$ cat config.mk
export PLATFORM = asap7
export DESIGN_NAME = dt_class_preimage_scan
export DESIGN_NICKNAME = d
export VERILOG_FILES = /design/src/rtl/dt_pkg.sv /design/src/rtl/dt_scan_ctr.sv /design/src/rtl/dt_class_preimage_scan.sv
export SDC_FILE = /design/constraint.sdc
export NUM_CORES = 1
export LEC_CHECK = 0
export ABC_AREA = 1
export BUFFER_PORTS_ARGS = -buffer_cell BUFx4_ASAP7_75t_R
export CAP_MARGIN = 20
export CORE_UTILIZATION = 55
export CORNER = TC
export CTS_CLUSTER_DIAMETER = 8
export DETAILED_ROUTE_END_ITERATION = 7
export PLACE_DENSITY_LB_ADDON = 0.12
export SLEW_MARGIN = 5
export SYNTH_ARGS = -nofsm -noshare
export SYNTH_HDL_FRONTEND = slang
export SYNTH_SLANG_ARGS = --single-unit
$ cat constraint.sdc
# times in ps, capacitances in fF
create_clock -name clk -period 363 [get_ports clk]
set_input_delay 36.3 -clock clk [delete_from_list [all_inputs] [get_ports clk]]
set_output_delay 36.3 -clock clk [all_outputs]
set_load 0.5 [all_outputs]
$ cat src/rtl/dt_pkg.sv
// Shared definitions for the decision-tree preimage scanner.
//   DT_IN_W / DT_CLS_W : default feature-vector and class-label widths
//   scan_state_t       : scanner FSM state encoding
//   CLS_00..CLS_11     : class-label constants for 2-bit classifiers
package dt_pkg;

    localparam int DT_IN_W  = 8;
    localparam int DT_CLS_W = 2;

    typedef enum logic [1:0] {
        IDLE = 2'd0,
        SCAN = 2'd1,
        EMIT = 2'd2,
        DONE = 2'd3
    } scan_state_t;

    localparam logic [1:0] CLS_00 = 2'b00;
    localparam logic [1:0] CLS_01 = 2'b01;
    localparam logic [1:0] CLS_10 = 2'b10;
    localparam logic [1:0] CLS_11 = 2'b11;

endpackage

$ cat src/rtl/dt_scan_ctr.sv
// Sweep index register for the preimage scanner.
//   clk, rst : clock and synchronous active-high reset
//   clr_i    : load index with zero (takes priority over inc_i)
//   inc_i    : advance index by one; ignored at the last vector so it never wraps
//   idx_o    : current index (drives the probe bus)
//   last_o   : index is all-ones, i.e. the final vector of the sweep
module dt_scan_ctr #(
    parameter int IN_W = 8
) (
    input  logic            clk,
    input  logic            rst,
    input  logic            clr_i,
    input  logic            inc_i,
    output logic [IN_W-1:0] idx_o,
    output logic            last_o
);

    logic [IN_W-1:0] idx_q;
    logic [IN_W-1:0] idx_d;

    // Next index: clear, increment (saturating at the last vector) or hold.
    always_comb begin
        idx_d = idx_q;
        if (clr_i) begin
            idx_d = '0;
        end else if (inc_i && !last_o) begin
            idx_d = idx_q + IN_W'(1);
        end else begin
            idx_d = idx_q;
        end
    end

    // Index register with synchronous reset.
    always_ff @(posedge clk) begin
        if (rst) begin
            idx_q <= '0;
        end else begin
            idx_q <= idx_d;
        end
    end

    assign idx_o  = idx_q;
    assign last_o = &idx_q;

endmodule

$ cat src/rtl/dt_class_preimage_scan.sv
// Preimage scanner for a combinational decision-tree classifier: for a
// requested target class, sweeps every feature vector over the probe bus and
// streams out those the classifier maps to that class, then reports the count.
//   clk, rst            : clock, synchronous active-high reset
//   cmd_valid/cmd_ready : command handshake (ready only when idle and not in reset)
//   cmd_class           : target class
//   cmd_first_only      : stop after the first matching vector
//   abort               : cancel a running scan without a done report
//   probe_o/probe_cls_i : vector to the external classifier and its same-cycle result
//   out_valid/out_ready/out_data       : matching-vector stream
//   done_valid/done_ready/done_count   : completion report with match count
module dt_class_preimage_scan
    import dt_pkg::*;
#(
    parameter int IN_W  = DT_IN_W,
    parameter int CLS_W = DT_CLS_W,
    parameter int CNT_W = IN_W + 1
) (
    input  logic             clk,
    input  logic             rst,
    input  logic             cmd_valid,
    output logic             cmd_ready,
    input  logic [CLS_W-1:0] cmd_class,
    input  logic             cmd_first_only,
    input  logic             abort,
    output logic [IN_W-1:0]  probe_o,
    input  logic [CLS_W-1:0] probe_cls_i,
    output logic             out_valid,
    input  logic             out_ready,
    output logic [IN_W-1:0]  out_data,
    output logic             done_valid,
    input  logic             done_ready,
    output logic [CNT_W-1:0] done_count
);

    scan_state_t      state_q;
    logic [CLS_W-1:0] target_q;
    logic             first_only_q;
    logic [CNT_W-1:0] match_cnt_q;
    logic             out_valid_q;
    logic [IN_W-1:0]  out_data_q;
    logic             done_valid_q;
    logic [CNT_W-1:0] done_count_q;

    logic [IN_W-1:0]  idx_s;
    logic             last_s;
    logic             hit_s;
    logic             ctr_clr_s;
    logic             ctr_inc_s;

    assign hit_s = (probe_cls_i == target_q);

    // Index strobes; the counter must only move on the same conditions the FSM
    // uses to step to the next vector.
    always_comb begin
        ctr_clr_s = 1'b0;
        ctr_inc_s = 1'b0;
        case (state_q)
            IDLE: begin
                ctr_clr_s = cmd_valid;
            end
            SCAN: begin
                ctr_inc_s = !abort && !hit_s && !last_s;
            end
            EMIT: begin
                ctr_inc_s = !abort && out_ready && !first_only_q && !last_s;
            end
            DONE: begin
                ctr_inc_s = 1'b0;
            end
            default: begin
                ctr_clr_s = 1'b0;
                ctr_inc_s = 1'b0;
            end
        endcase
    end

    dt_scan_ctr #(
        .IN_W (IN_W)
    ) u_ctr (
        .clk    (clk),
        .rst    (rst),
        .clr_i  (ctr_clr_s),
        .inc_i  (ctr_inc_s),
        .idx_o  (idx_s),
        .last_o (last_s)
    );

    // Scanner FSM with registered stream and completion outputs.
    always_ff @(posedge clk) begin
        if (rst) begin
            state_q      <= IDLE;
            target_q     <= '0;
            first_only_q <= 1'b0;
            match_cnt_q  <= '0;
            out_valid_q  <= 1'b0;
            out_data_q   <= '0;
            done_valid_q <= 1'b0;
            done_count_q <= '0;
        end else begin
            case (state_q)
                IDLE: begin
                    // abort has no meaning here; a concurrent command still wins
                    if (cmd_valid) begin
                        target_q     <= cmd_class;
                        first_only_q <= cmd_first_only;
                        match_cnt_q  <= '0;
                        state_q      <= SCAN;
                    end else begin
                        state_q <= IDLE;
                    end
                end
                SCAN: begin
                    if (abort) begin
                        state_q <= IDLE;
                    end else if (hit_s) begin
                        out_data_q  <= idx_s;
                        out_valid_q <= 1'b1;
                        match_cnt_q <= match_cnt_q + CNT_W'(1);
                        state_q     <= EMIT;
                    end else if (last_s) begin
                        done_valid_q <= 1'b1;
                        done_count_q <= match_cnt_q;
                        state_q      <= DONE;
                    end else begin
                        state_q <= SCAN;
                    end
                end
                EMIT: begin
                    if (abort) begin
                        out_valid_q <= 1'b0;
                        state_q     <= IDLE;
                    end else if (out_ready) begin
                        out_valid_q <= 1'b0;
                        if (first_only_q || last_s) begin
                            done_valid_q <= 1'b1;
                            done_count_q <= match_cnt_q;
                            state_q      <= DONE;
                        end else begin
                            state_q <= SCAN;
                        end
                    end else begin
                        state_q <= EMIT;
                    end
                end
                DONE: begin
                    if (abort) begin
                        done_valid_q <= 1'b0;
                        state_q      <= IDLE;
                    end else if (done_ready) begin
                        done_valid_q <= 1'b0;
                        state_q      <= IDLE;
                    end else begin
                        state_q <= DONE;
                    end
                end
                default: begin
                    out_valid_q  <= 1'b0;
                    done_valid_q <= 1'b0;
                    state_q      <= IDLE;
                end
            endcase
        end
    end

    assign cmd_ready  = (state_q == IDLE) && !rst;
    assign probe_o    = idx_s;
    assign out_valid  = out_valid_q;
    assign out_data   = out_data_q;
    assign done_valid = done_valid_q;
    assign done_count = done_count_q;

endmodule

Word-level counts from Yosys, hierarchy flattened
Index checks and enable logic that the tools add are counted.
Cells by class
  reduce and logical (&&, ||, !) cells: 25
  muxes and demuxes: 37
  add/sub/neg operators: 2
  bitwise gates (word level): 1
  eq/ne operators: 14
Operators with widths (count)
  9-bit two-way mux: 9
  9-bit one-hot mux with 2 select lines: 2
  2-bit two-way mux: 8
  2-bit != test, second input constant: 8
  8-bit AND reduction: 2
  1-bit two-way mux: 14
  9-bit by 1-bit adder with 9-bit output, second input constant: 1
  8-bit by 1-bit adder with 8-bit output, second input constant: 1
  2-bit one-hot mux with 4 select lines: 1
  4-bit AND reduction: 2
  1-bit logical AND: 7
  7-bit AND reduction: 1
  3-bit != test, second input constant: 2
  1-bit logical NOT: 5
  2-bit == test, second input constant: 2
  1-bit one-hot mux with 2 select lines: 2
  2-bit nonzero test: 2
  1-bit one-hot mux with 3 select lines: 1
  3-bit AND reduction: 1
  3-bit nonzero test: 1
  2-bit by 1-bit == test with 1-bit output, second input constant: 1
  2-bit == test: 1
  2-bit logical NOT: 1
  2-bit AND reduction: 1
  3 further kinds: 3
Storage, ports and cells
  register bits: 41
  input port bits: 11

Depth between registers and ports, before layout
Gate-level depths: netlist (run 1).
  depth after elaboration: 6
  depth in mapped cells: 9

Hierarchy
A second synthesis (run 1) with hierarchy kept.
Unflattened totals
  cell total of the unflattened synthesis: 298
  area, all modules: 36.202 um^2
Modules (own cells, without submodules)
  dt_class_preimage_scan: area an instance 29.014 um^2, cells each 239, sequential area each 9.623 um^2, instances 1
  dt_scan_ctr: area an instance 7.188 um^2, cells each 59, sequential area each 2.333 um^2, instances 1

Worst setup path before layout (run 1)
No wires, ideal clock.
  path type: register to register
  start: reg state_q[1]
  end: reg done_count_q[0], in the netlist done_count[0]
  library setup time: 8.1 ps
  path buffers: 0
  arrival: 263.6 ps
  path slack: 91.3 ps
  cell stages (with the launch flop): 9
  path through: DFFHQNx1 INVx2 NOR2x2 INVx2 AOI21x1 NAND2x2 NOR2x2 NAND2x1 AOI21x1
On the way
  cells in the longest elaborated chain, start to end: 3
  elaborated cells between the ends (all ways): 11
  classes of those cells: eq/ne: 8; mux: 1; reduce/logical: 2
RTL lines
  start, declared: RTL line dt_class_preimage_scan.sv:36  | scan_state_t state_q;
  start signal, assigned: RTL line dt_class_preimage_scan.sv:92  | state_q <= IDLE;
  start signal, assigned: RTL line dt_class_preimage_scan.sv:108  | state_q <= SCAN;
  start signal, assigned: RTL line dt_class_preimage_scan.sv:110  | state_q <= IDLE;
  2-bit == test / 2-bit by 1-bit == test with 1-bit output (equally long branches): RTL line dt_class_preimage_scan.sv:101  | case (state_q)
  2-bit != test (no line) / 2-bit nonzero test (equally long branches)
  7-bit AND reduction (no line)
  end signal, assigned: RTL line dt_class_preimage_scan.sv:123  | done_count_q <= match_cnt_q;
  end signal, assigned: RTL line dt_class_preimage_scan.sv:137  | done_count_q <= match_cnt_q;
  end, declared: RTL line dt_class_preimage_scan.sv:43  | logic [CNT_W-1:0] done_count_q;
Parallel ways exist; a longest one is shown, timed or not.
A chain may end at the register's enable or synchronous reset.

Worst setup path after layout (run 1)
  start: reg state_q[1]
  end: reg done_count_q[2], in the netlist done_count[2]
The elaborated chain is that of the path after synthesis.

==> results of run 1 <==
==> synthesized netlist by cell type <==
| cell | n | share of area, % |
|---|---|---|
| OA211x2 | 3 | 1.0 |
| BUFx4f | 1 | 0.33 |
| NAND2x1 | 29 | 7.3 |
| AO21x1 | 16 | 4.0 |
| AND2x2 | 2 | 0.50 |
| NOR2x1 | 26 | 6.5 |
| BUFx2 | 7 | 1.5 |
| NAND2x2 | 2 | 0.84 |
| OAI21x1 | 26 | 8.7 |
| AO221x1 | 1 | 0.42 |
| OA21x2 | 9 | 2.6 |
| NOR2x2 | 4 | 1.7 |
| AND4x1 | 1 | 0.29 |
| AOI21x1 | 37 | 12 |
| XOR2x2 | 8 | 3.7 |
| NOR3x1 | 1 | 0.46 |
| XNOR2x2 | 2 | 0.92 |
| INVx3 | 1 | 0.21 |
| INVx1 | 43 | 5.4 |
| INVx2 | 6 | 1.0 |
| AND3x1 | 4 | 1.0 |
| NAND3x1 | 11 | 5.1 |
| DFFHQNx1 | 41 | 34 |
==> registers in the layout, indices dropped and copies added, names as in the netlist <==
register / cells
done_count: 9
done_valid: 1
first_only_q: 1
match_cnt_q: 9
out_data: 8
out_valid: 1
state_q: 2
target_q: 2
u_ctr.idx_o: 8
==> worst max-delay path, stage by stage, from the launching register on <==
cell      delay, ps
DFFHQNx1         85
INVx2            25
NOR2x2           24
INVx2            23
AOI21x1          19
NAND2x2          39
NOR2x2           47
NAND2x1          24
AOI21x1          11
==> layout make-up <==
cell class / count / area [um^2]
fillers: 353 / 20.9
inverters: 50 / 2.30
clock buffers: 8 / 1.21
well taps: 58 / 1.69
multi-input cells: 182 / 20.0
repair buffers: 40 / 4.05
flip-flops and latches: 41 / 12.0
==> per-stage QoR <==
| step | hold WS (ps) | util [%] | std cells |
|---|---|---|---|
| 2_1_floorplan | 51.4 | - | 281 |
| 3_3_place_gp | 52.6 | 64.4 | 371 |
| 3_5_place_dp | 53.2 | 64.4 | 371 |
| 4_1_cts | 13.2 | 66.3 | 379 |
| 5_1_grt | 11.2 | 66.3 | 379 |
| 6_report | 14.2 | 66.3 | 379 |
==> per-layer routing <==
layer | part of all wire, % | routed length, um | up-vias | track usage (%)
M1 | - | - | 977 | -
M2 | 41 | 230 | 1210 | 15.9
M3 | 49 | 277 | 85 | 15.2
M4 | 7.6 | 43 | 22 | 2.75
M5 | 2.8 | 16 | 0 | 2.14
M6 | 0 | 0 | 0 | 0
M7 | 0 | 0 | - | 0
==> power breakdown <==
| part | switching, W | leakage [nW] | internal (W) |
|---|---|---|---|
| registers | 0.00000291 | 9.01 | 0.000136 |
| logic | 0.0000268 | 27.1 | 0.0000163 |
| clock network | 0.0000465 | 1.67 | 0.0000643 |
==> kinds of logic (layout without fill, tap and decap cells) <==
logic type	Yosys count	count (layout)	synth area share, %
xor+xnor	10	10	4.60
compound gates	92	92	29.1
simple gates	80	80	23.6
flops	41	41	34.3
buf+inv	58	98	8.40
==> final timing paths <==
kind	end
setup reg to reg	done_count[2]
hold reg to reg	out_data[5]
setup / recovery	done_count[2]
hold / removal	done_count[8]
==> run metrics, run 1 <==
status finished clean; vias per cell 6.05; Layout area overhead 18.1%; Reg clk slew, reported paths 43 ps; FMAX 3310 MHz; Worst Hold Depth 2; n_diodes 0; Setup Buffers After CTS 0; Mean Syn Cell Area 0.124 um^2; row cnt 29; Cells after Synth 281; # IOs 39; Num CTS Buffers 5; commonest non-fill, non-tap cell in the layout INVx1; CP Max Fanout 10; CTS H-tree depth 2; CP required 419 ps; DR DRC count 0; placed cell areas 40.0 um^2; Antenna Nets Post-Route 0; Post-Synthesis Cell Area 34.9 um^2; RSZ-0062 raised after global routing no; Final WS setup 60.9 ps; total of max-cap violations 0; Startpoint Class flip-flop; routed len/inst 1.50 um; final WL 567 um; 1st-iter DRT viols 32; WP data arrival 358 ps; root buf cell BUFx2; setup_tns 0 ps; power per cell area 7110 nW/um^2; R2R depth 8; P_leak 37.7 nW; Yosys warnings 1; Final #Nets 331; die area 99.3 um^2; Global Route Usage Sum 7.44%; CP endpoint kind flip-flop; clock latency on the worst-skew pair 56 ps; Synth cell types 23; worst reg2reg startpoint state_q[1]; crit path time final 302 ps; Die X 9.96 um; Total Power 0.000293 W; flops & latches, synth 41; Critical Path Start state_q[1]; Core Region 62.2 um^2; DR pass1 iterations 3; Clock Sinks 41; Longest Clk Path Bufs 2; CTS tree built; syn_nets 292; first-pass GRT wire length 965 um; setup violators final 0; sequential share of the synthesized area 34.3%; final number of hold-violating endpoints 0; Overflow after GRT 0; flop2flop setup slack 61 ps; Initial Util 56.1%; CP Class reg2reg; worst slack at placement 64.8 ps; via count 2294; PostCTS Resize Cnt 0; Hold Startpoint rst; pin count of the biggest net entering global routing 24; CTS Hold Bufs 0; Max IR drop VDD 2170 uV; slew margin rel. 64.3%; commonest cells after routing, fill and taps aside INVx1, DFFHQNx1, BUFx4; Worst Max-Slew Pin Slew 114 ps; count of input and output buffers 38; Final Skew 5.96 ps; fin crit share 83.2%; Final HPWL DP 446 um; die height 9.96 um; vias in the first global route 2229; Hold Crit Class in2reg; fraction of layout cells with a size suffix above 1 26.5%; Slew Viols, Final 0; Final Cell Area 41.2 um^2; Placer Congestion 0.556
No activity file was read; power rests on OpenSTA's default activity.
==> run 2: changes to the inputs <==
==> constraint.sdc (replaced) <==
# times in ps, capacitances in fF
create_clock -name clk -period 310 [get_ports clk]
set_input_delay 31 -clock clk [delete_from_list [all_inputs] [get_ports clk]]
set_output_delay 31 -clock clk [all_outputs]
set_load 0.5 [all_outputs]
==> run metrics, run 2 (synthesis results as in run 1) <==
status finished clean; vias in the first global route 2249 (+0.90%); pin count of the biggest net entering global routing 24 (unchanged); Reg clk slew, reported paths 42 ps (-2 ps); 1st-iter DRT viols 38 (+19%); fin crit share 93.0% (+9.8 points); CTS H-tree depth 2 (unchanged); Max IR drop VDD 2580 uV (+19%); CTS tree built; count of input and output buffers 38 (unchanged); row cnt 29 (unchanged); Critical Path Sink done_count[2]; via count 2350 (+2.4%); die area 99.3 um^2 (unchanged); power per cell area 7850 nW/um^2 (+10%); # IOs 39 (unchanged); clock latency on the worst-skew pair 56 ps (about the same); setup_tns 0 ps (unchanged); worst slack at placement 15.5 ps (-49.3 ps); DR DRC count 0 (unchanged); total internal power 0.000235 W (+8.5%); Core Region 62.2 um^2 (unchanged); Antenna Nets Post-Route 0 (unchanged); CP Class reg2reg; Die X 9.96 um (unchanged); first-pass GRT wire length 986 um (+2.2%); CP endpoint kind flip-flop; commonest cells after routing, fill and taps aside INVx1, DFFHQNx1, BUFx4; Clock power frac 34.1% (-3.7 points); Reg area 12.0 um^2 (unchanged); worst reg2reg startpoint u_ctr.idx_o[0]; M4 wire len 44 um (+2.3%); Global Route Usage Sum 7.59% (+0.15 points); die height 9.96 um (unchanged); Placer Congestion 0.522 (-6.0%); routed len/inst 1.53 um (+2.4%); Worst Max-Slew Pin Slew 114 ps (-0.834 ps); Clock Sinks 41 (unchanged); area of the multi-input gates 20.0 um^2 (unchanged); CTS Hold Bufs 0 (unchanged); Slew Viols, Final 0 (unchanged); sequential share of power 49.8% (+2.4 points); setup violators final 0 (unchanged); WP data arrival 342 ps (-16 ps); RR Endpoint done_count[2]; final number of hold-violating endpoints 0 (unchanged); filler-free cell count of the finished design 384 (+1.3%); total of max-cap violations 0 (unchanged); commonest non-fill, non-tap cell in the layout INVx1; top sig layer M5; fillers 353 (unchanged); n_diodes 0 (unchanged); M3 WL 301 um (+8.7%); RSZ-0062 raised after global routing no; R2R depth 8 (unchanged); Layout area overhead 18.9%; fraction of layout cells with a size suffix above 1 27.6% (+1.1 points); sw power 0.0000906 W (+19%); crit path time final 288 ps (-13.6 ps); CP Max Fanout 10 (unchanged); sw frac 27.8% (+1.8 points); Logic pwr share 16.0% (+1.3 points); Final Skew 5.63 ps (-0.330 ps); Longest Clk Path Bufs 2 (unchanged); Initial Util 56.1% (unchanged); final WL 588 um (+3.7%); placed cell areas 40.4 um^2 (+0.87%); Num CTS Buffers 5 (unchanged); P_leak 38.4 nW (+1.6%); Placed Instances 375 (+1.1%); DR pass1 iterations 3 (unchanged); CP required 364 ps (-56 ps); vias per cell 6.12 (+1.1%); Hold Crit Class in2reg; Final #Nets 336 (+1.5%); Total Power 0.000326 W (+11%); Final Cell Area 41.5 um^2 (+0.67%); FMAX 3470 MHz (+4.7%); flop2flop setup slack 22 ps (-39 ps); Final HPWL DP 457 um (+2.6%); Final WS setup 21.6 ps (-39.4 ps); root buf cell BUFx2; Critical Path Start u_ctr.idx_o[0]; Startpoint Class flip-flop; slew margin rel. 64.5% (+0.26 points); Overflow after GRT 0 (unchanged); routed length on M2 228 um (-0.87%)
-- run 2: changes by cell type in the layout (fill, tap and decap cells not counted) --
cell and delta:
INVx3 +1, BUFx4f +1, BUFx3 +4, BUFx10 -2, BUFx6f +1
-- run 2: layer usage --
metal  vias to the layer above  global-route usage (%)
M7                           -                       0
M6                           0                       0
M5                           0                    1.80
M4                          26                    2.75
M3                          91                    16.0
M2                        1246                    16.2
M1                         987                       -
-- run 2: area by class of cell --
class,count,area share (%)
Sequential cell,41,28.8
Tap cell,58,4.08
Multi-Input combinational cell,182,48.2
Inverter,50,5.55
Timing Repair Buffer,45,11.0
Clock buffer,7,2.21
Clock inverter,1,0.176
-- run 2: worst min-delay path by stage --
| stage | start | to | slack [ps] | cells after the start |
|---|---|---|---|---|
| floorplan | cmd_first_only | first_only_q | 50 | 1 |
| finish | cmd_first_only | first_only_q | 7 | 2 |
| global route | cmd_class[1] | target_q[1] | 4 | 2 |
| global placement | out_data[7] | out_data[7] | 53 | 1 |
| CTS | cmd_first_only | first_only_q | 7 | 2 |
| detailed placement | out_data[4] | out_data[4] | 53 | 1 |
-- run 2: what timing repair did --
item / in CTS / in global routing
gates resized for setup: 0 / 0
setup buffers: 0 / 1
endpoints found under the setup margin: 0 / 8
-- run 2: critical path, stage by stage, from the launching register on --
cell and delay, ps:
DFFHQNx1 82, NOR2x2 32, NAND2x2 31, OAI21x1 22, NAND2x2 44, NOR2x2 19
BUFx6f 26, NAND2x1 15, AOI21x1 11
-- run 2: power by group through the flow --
stage / Clock [W] / Combinational, W / Sequential [W]
6_report: 0.000111 / 0.0000523 / 0.000162
5_1_grt: 0.000115 / 0.0000548 / 0.000163
2_1_floorplan: 0 / 0.0000413 / 0.000170
3_5_place_dp: 0 / 0.0000520 / 0.000170
4_1_cts: 0.000111 / 0.0000521 / 0.000162
3_3_place_gp: 0 / 0.0000519 / 0.000170
-- run 2: stage by stage --
step                      hold WS [ps]  util (%)
after floorplan                   50.4         -
after global placement            52.6      64.9
after detailed placement          52.9      64.9
after CTS                         6.94      66.5
after global routing              3.89      66.8
final                             7.46      66.8
==> run 3: changes to the inputs <==
--- a/config.mk
+++ b/config.mk
@@ -13,6 +13,7 @@
 export CTS_CLUSTER_DIAMETER = 8
 export DETAILED_ROUTE_END_ITERATION = 7
 export PLACE_DENSITY_LB_ADDON = 0.12
+export SETUP_SLACK_MARGIN = 30.0
 export SLEW_MARGIN = 5
 export SYNTH_ARGS = -nofsm -noshare
 export SYNTH_HDL_FRONTEND = slang
==> run metrics, run 3 (synthesis results as in run 1) <==
CP Max Fanout 7 (-3); commonest cells after routing, fill and taps aside INVx1, DFFHQNx1, BUFx4; Hold Startpoint cmd_first_only; fillers 344 (-2.5%); root buf cell BUFx2; setup violators final 0 (unchanged); WP data arrival 310 ps (-32 ps); fin crit share 86.3% (-6.8 points); clock latency on the worst-skew pair 56 ps (about the same); Critical Path Start state_q[0]; vias per cell 6.03 (-1.5%); DR DRC count 0 (unchanged); M4 wire len 47 um (+6.8%); first-pass GRT wire length 989 um (+0.30%); Longest Clk Path Bufs 2 (unchanged); Final #Nets 346 (+3.0%); slew margin rel. 64.6% (+0.074 points); slowest cell on the critical path DFFHQNx1; Overflow after GRT 0 (unchanged); row cnt 29 (unchanged); 1st-iter DRT viols 29 (-24%); P_leak 40.4 nW (+5.3%); Slew Viols, Final 0 (unchanged); FMAX 3740 MHz (+7.8%); final number of hold-violating endpoints 0 (unchanged); worst reg2reg startpoint state_q[0]; n_diodes 0 (unchanged); Layout area overhead 21.8%; Global Route Usage Sum 7.63% (+0.036 points); Worst Max-Slew Pin Slew 113 ps (-0.236 ps); via count 2376 (+1.1%); fraction of layout cells with a size suffix above 1 30.1% (+2.5 points); CP Class reg2reg; vias in the first global route 2252 (+0.13%); total of max-cap violations 0 (unchanged); M3 WL 298 um (-1.0%); Final WS setup 42.5 ps (+20.9 ps); Final Skew 5.93 ps (+0.298 ps); die height 9.96 um (unchanged); power per cell area 7740 nW/um^2 (-1.3%); pin count of the biggest net entering global routing 24 (unchanged); Hold Crit Class in2reg; routed length on M2 231 um (+1.3%); Max IR drop VDD 2580 uV (about the same); CP required 353 ps (-11 ps); CTS H-tree depth 2 (unchanged); Clock Sinks 41 (unchanged); Slowest Stage Delay on Critical Path 75 ps (-7 ps); Placer Congestion 0.522 (unchanged); setup_tns 0 ps (unchanged); count of input and output buffers 38 (unchanged); CTS tree built; CP endpoint kind flip-flop; crit path cell chain BUFx3 > AND3x1 > INVx1 > OAI21x1 > NAND2x1 > AND2x2 > NOR2x1; Startpoint Class flip-flop; crit path time final 267 ps (-20.9 ps); Die X 9.96 um (unchanged); die area 99.3 um^2 (unchanged); commonest non-fill, non-tap cell in the layout INVx1; Initial Util 56.1% (unchanged); status finished clean; CTS Hold Bufs 0 (unchanged); Reg clk slew, reported paths 41 ps (about the same); Final HPWL DP 457 um (unchanged); Num CTS Buffers 5 (unchanged); final WL 590 um (+0.34%); RSZ-0062 raised after global routing no; flop2flop setup slack 43 ps (+21 ps); Total Power 0.000329 W (+1.1%); DR pass1 iterations 3 (unchanged); worst slack at placement 15.5 ps (unchanged); # IOs 39 (unchanged); routed len/inst 1.50 um (-2.2%); Antenna Nets Post-Route 0 (unchanged); Core Region 62.2 um^2 (unchanged)
[run 3: timing repair]
action | CTS | global route
resized for setup | 1 | 0
setup buffers | 3 | 8
pin swaps | 2 | 1
setup endpoints to repair | 10 | 22
[run 3: worst paths after layout]
kind / to / cells past startpoint
max: match_cnt_q[8] / 7
min: first_only_q / 2
max reg2reg: match_cnt_q[8] / 7
min reg2reg: out_data[4] / 1
[run 3: critical path: cells and delay by family, from the launching register on]
kind	cells	cell delay [ps]
AO/OA/AOI/OAI	1	27
AND/OR/NAND/NOR	4	99
buffers and inverters	2	51
flip-flops	1	75
[run 3: report_power, final]
group	internal [W]	leakage, nW	total, W	switching (W)
combinational	0.0000229	30.1	0.0000557	0.0000328
sequential	0.000159	9.06	0.000162	0.00000287
clock	0.0000556	1.27	0.000111	0.0000556
total	0.000238	40.4	0.000329	0.0000913
[run 3: layout make-up]
cell class                 count  area [um^2]  area share [%]
sequential                    41         12.0            28.2
clock inverter                 1       0.0729           0.172
clock buffer                   7        0.919            2.16
multi-input combinational    182         20.0            47.1
inverter                      50         2.30            5.42
tap                           58         1.69            3.98
timing repair buffer          55         5.54            13.0
[run 3: layer usage]
metal,vias to the layer above,global-route usage [%],part of all wire (%)
M1,1007,-,-
M2,1246,16.3,39
M3,100,16.0,51
M4,23,2.75,8.0
M5,0,1.80,2.4
M6,0,0,0
M7,-,0,0
[run 3: stage by stage]
stage          hold WS (ps)  cells  util [%]  instance area [um^2]
2_1_floorplan          50.4    281         -                  34.9
5_1_grt                3.89    394      68.4                  42.5
3_5_place_dp           52.9    375      64.9                  40.4
3_3_place_gp           52.6    375      64.9                  40.4
4_1_cts                6.94    386      67.1                  41.7
6_report               7.57    394      68.4                  42.5
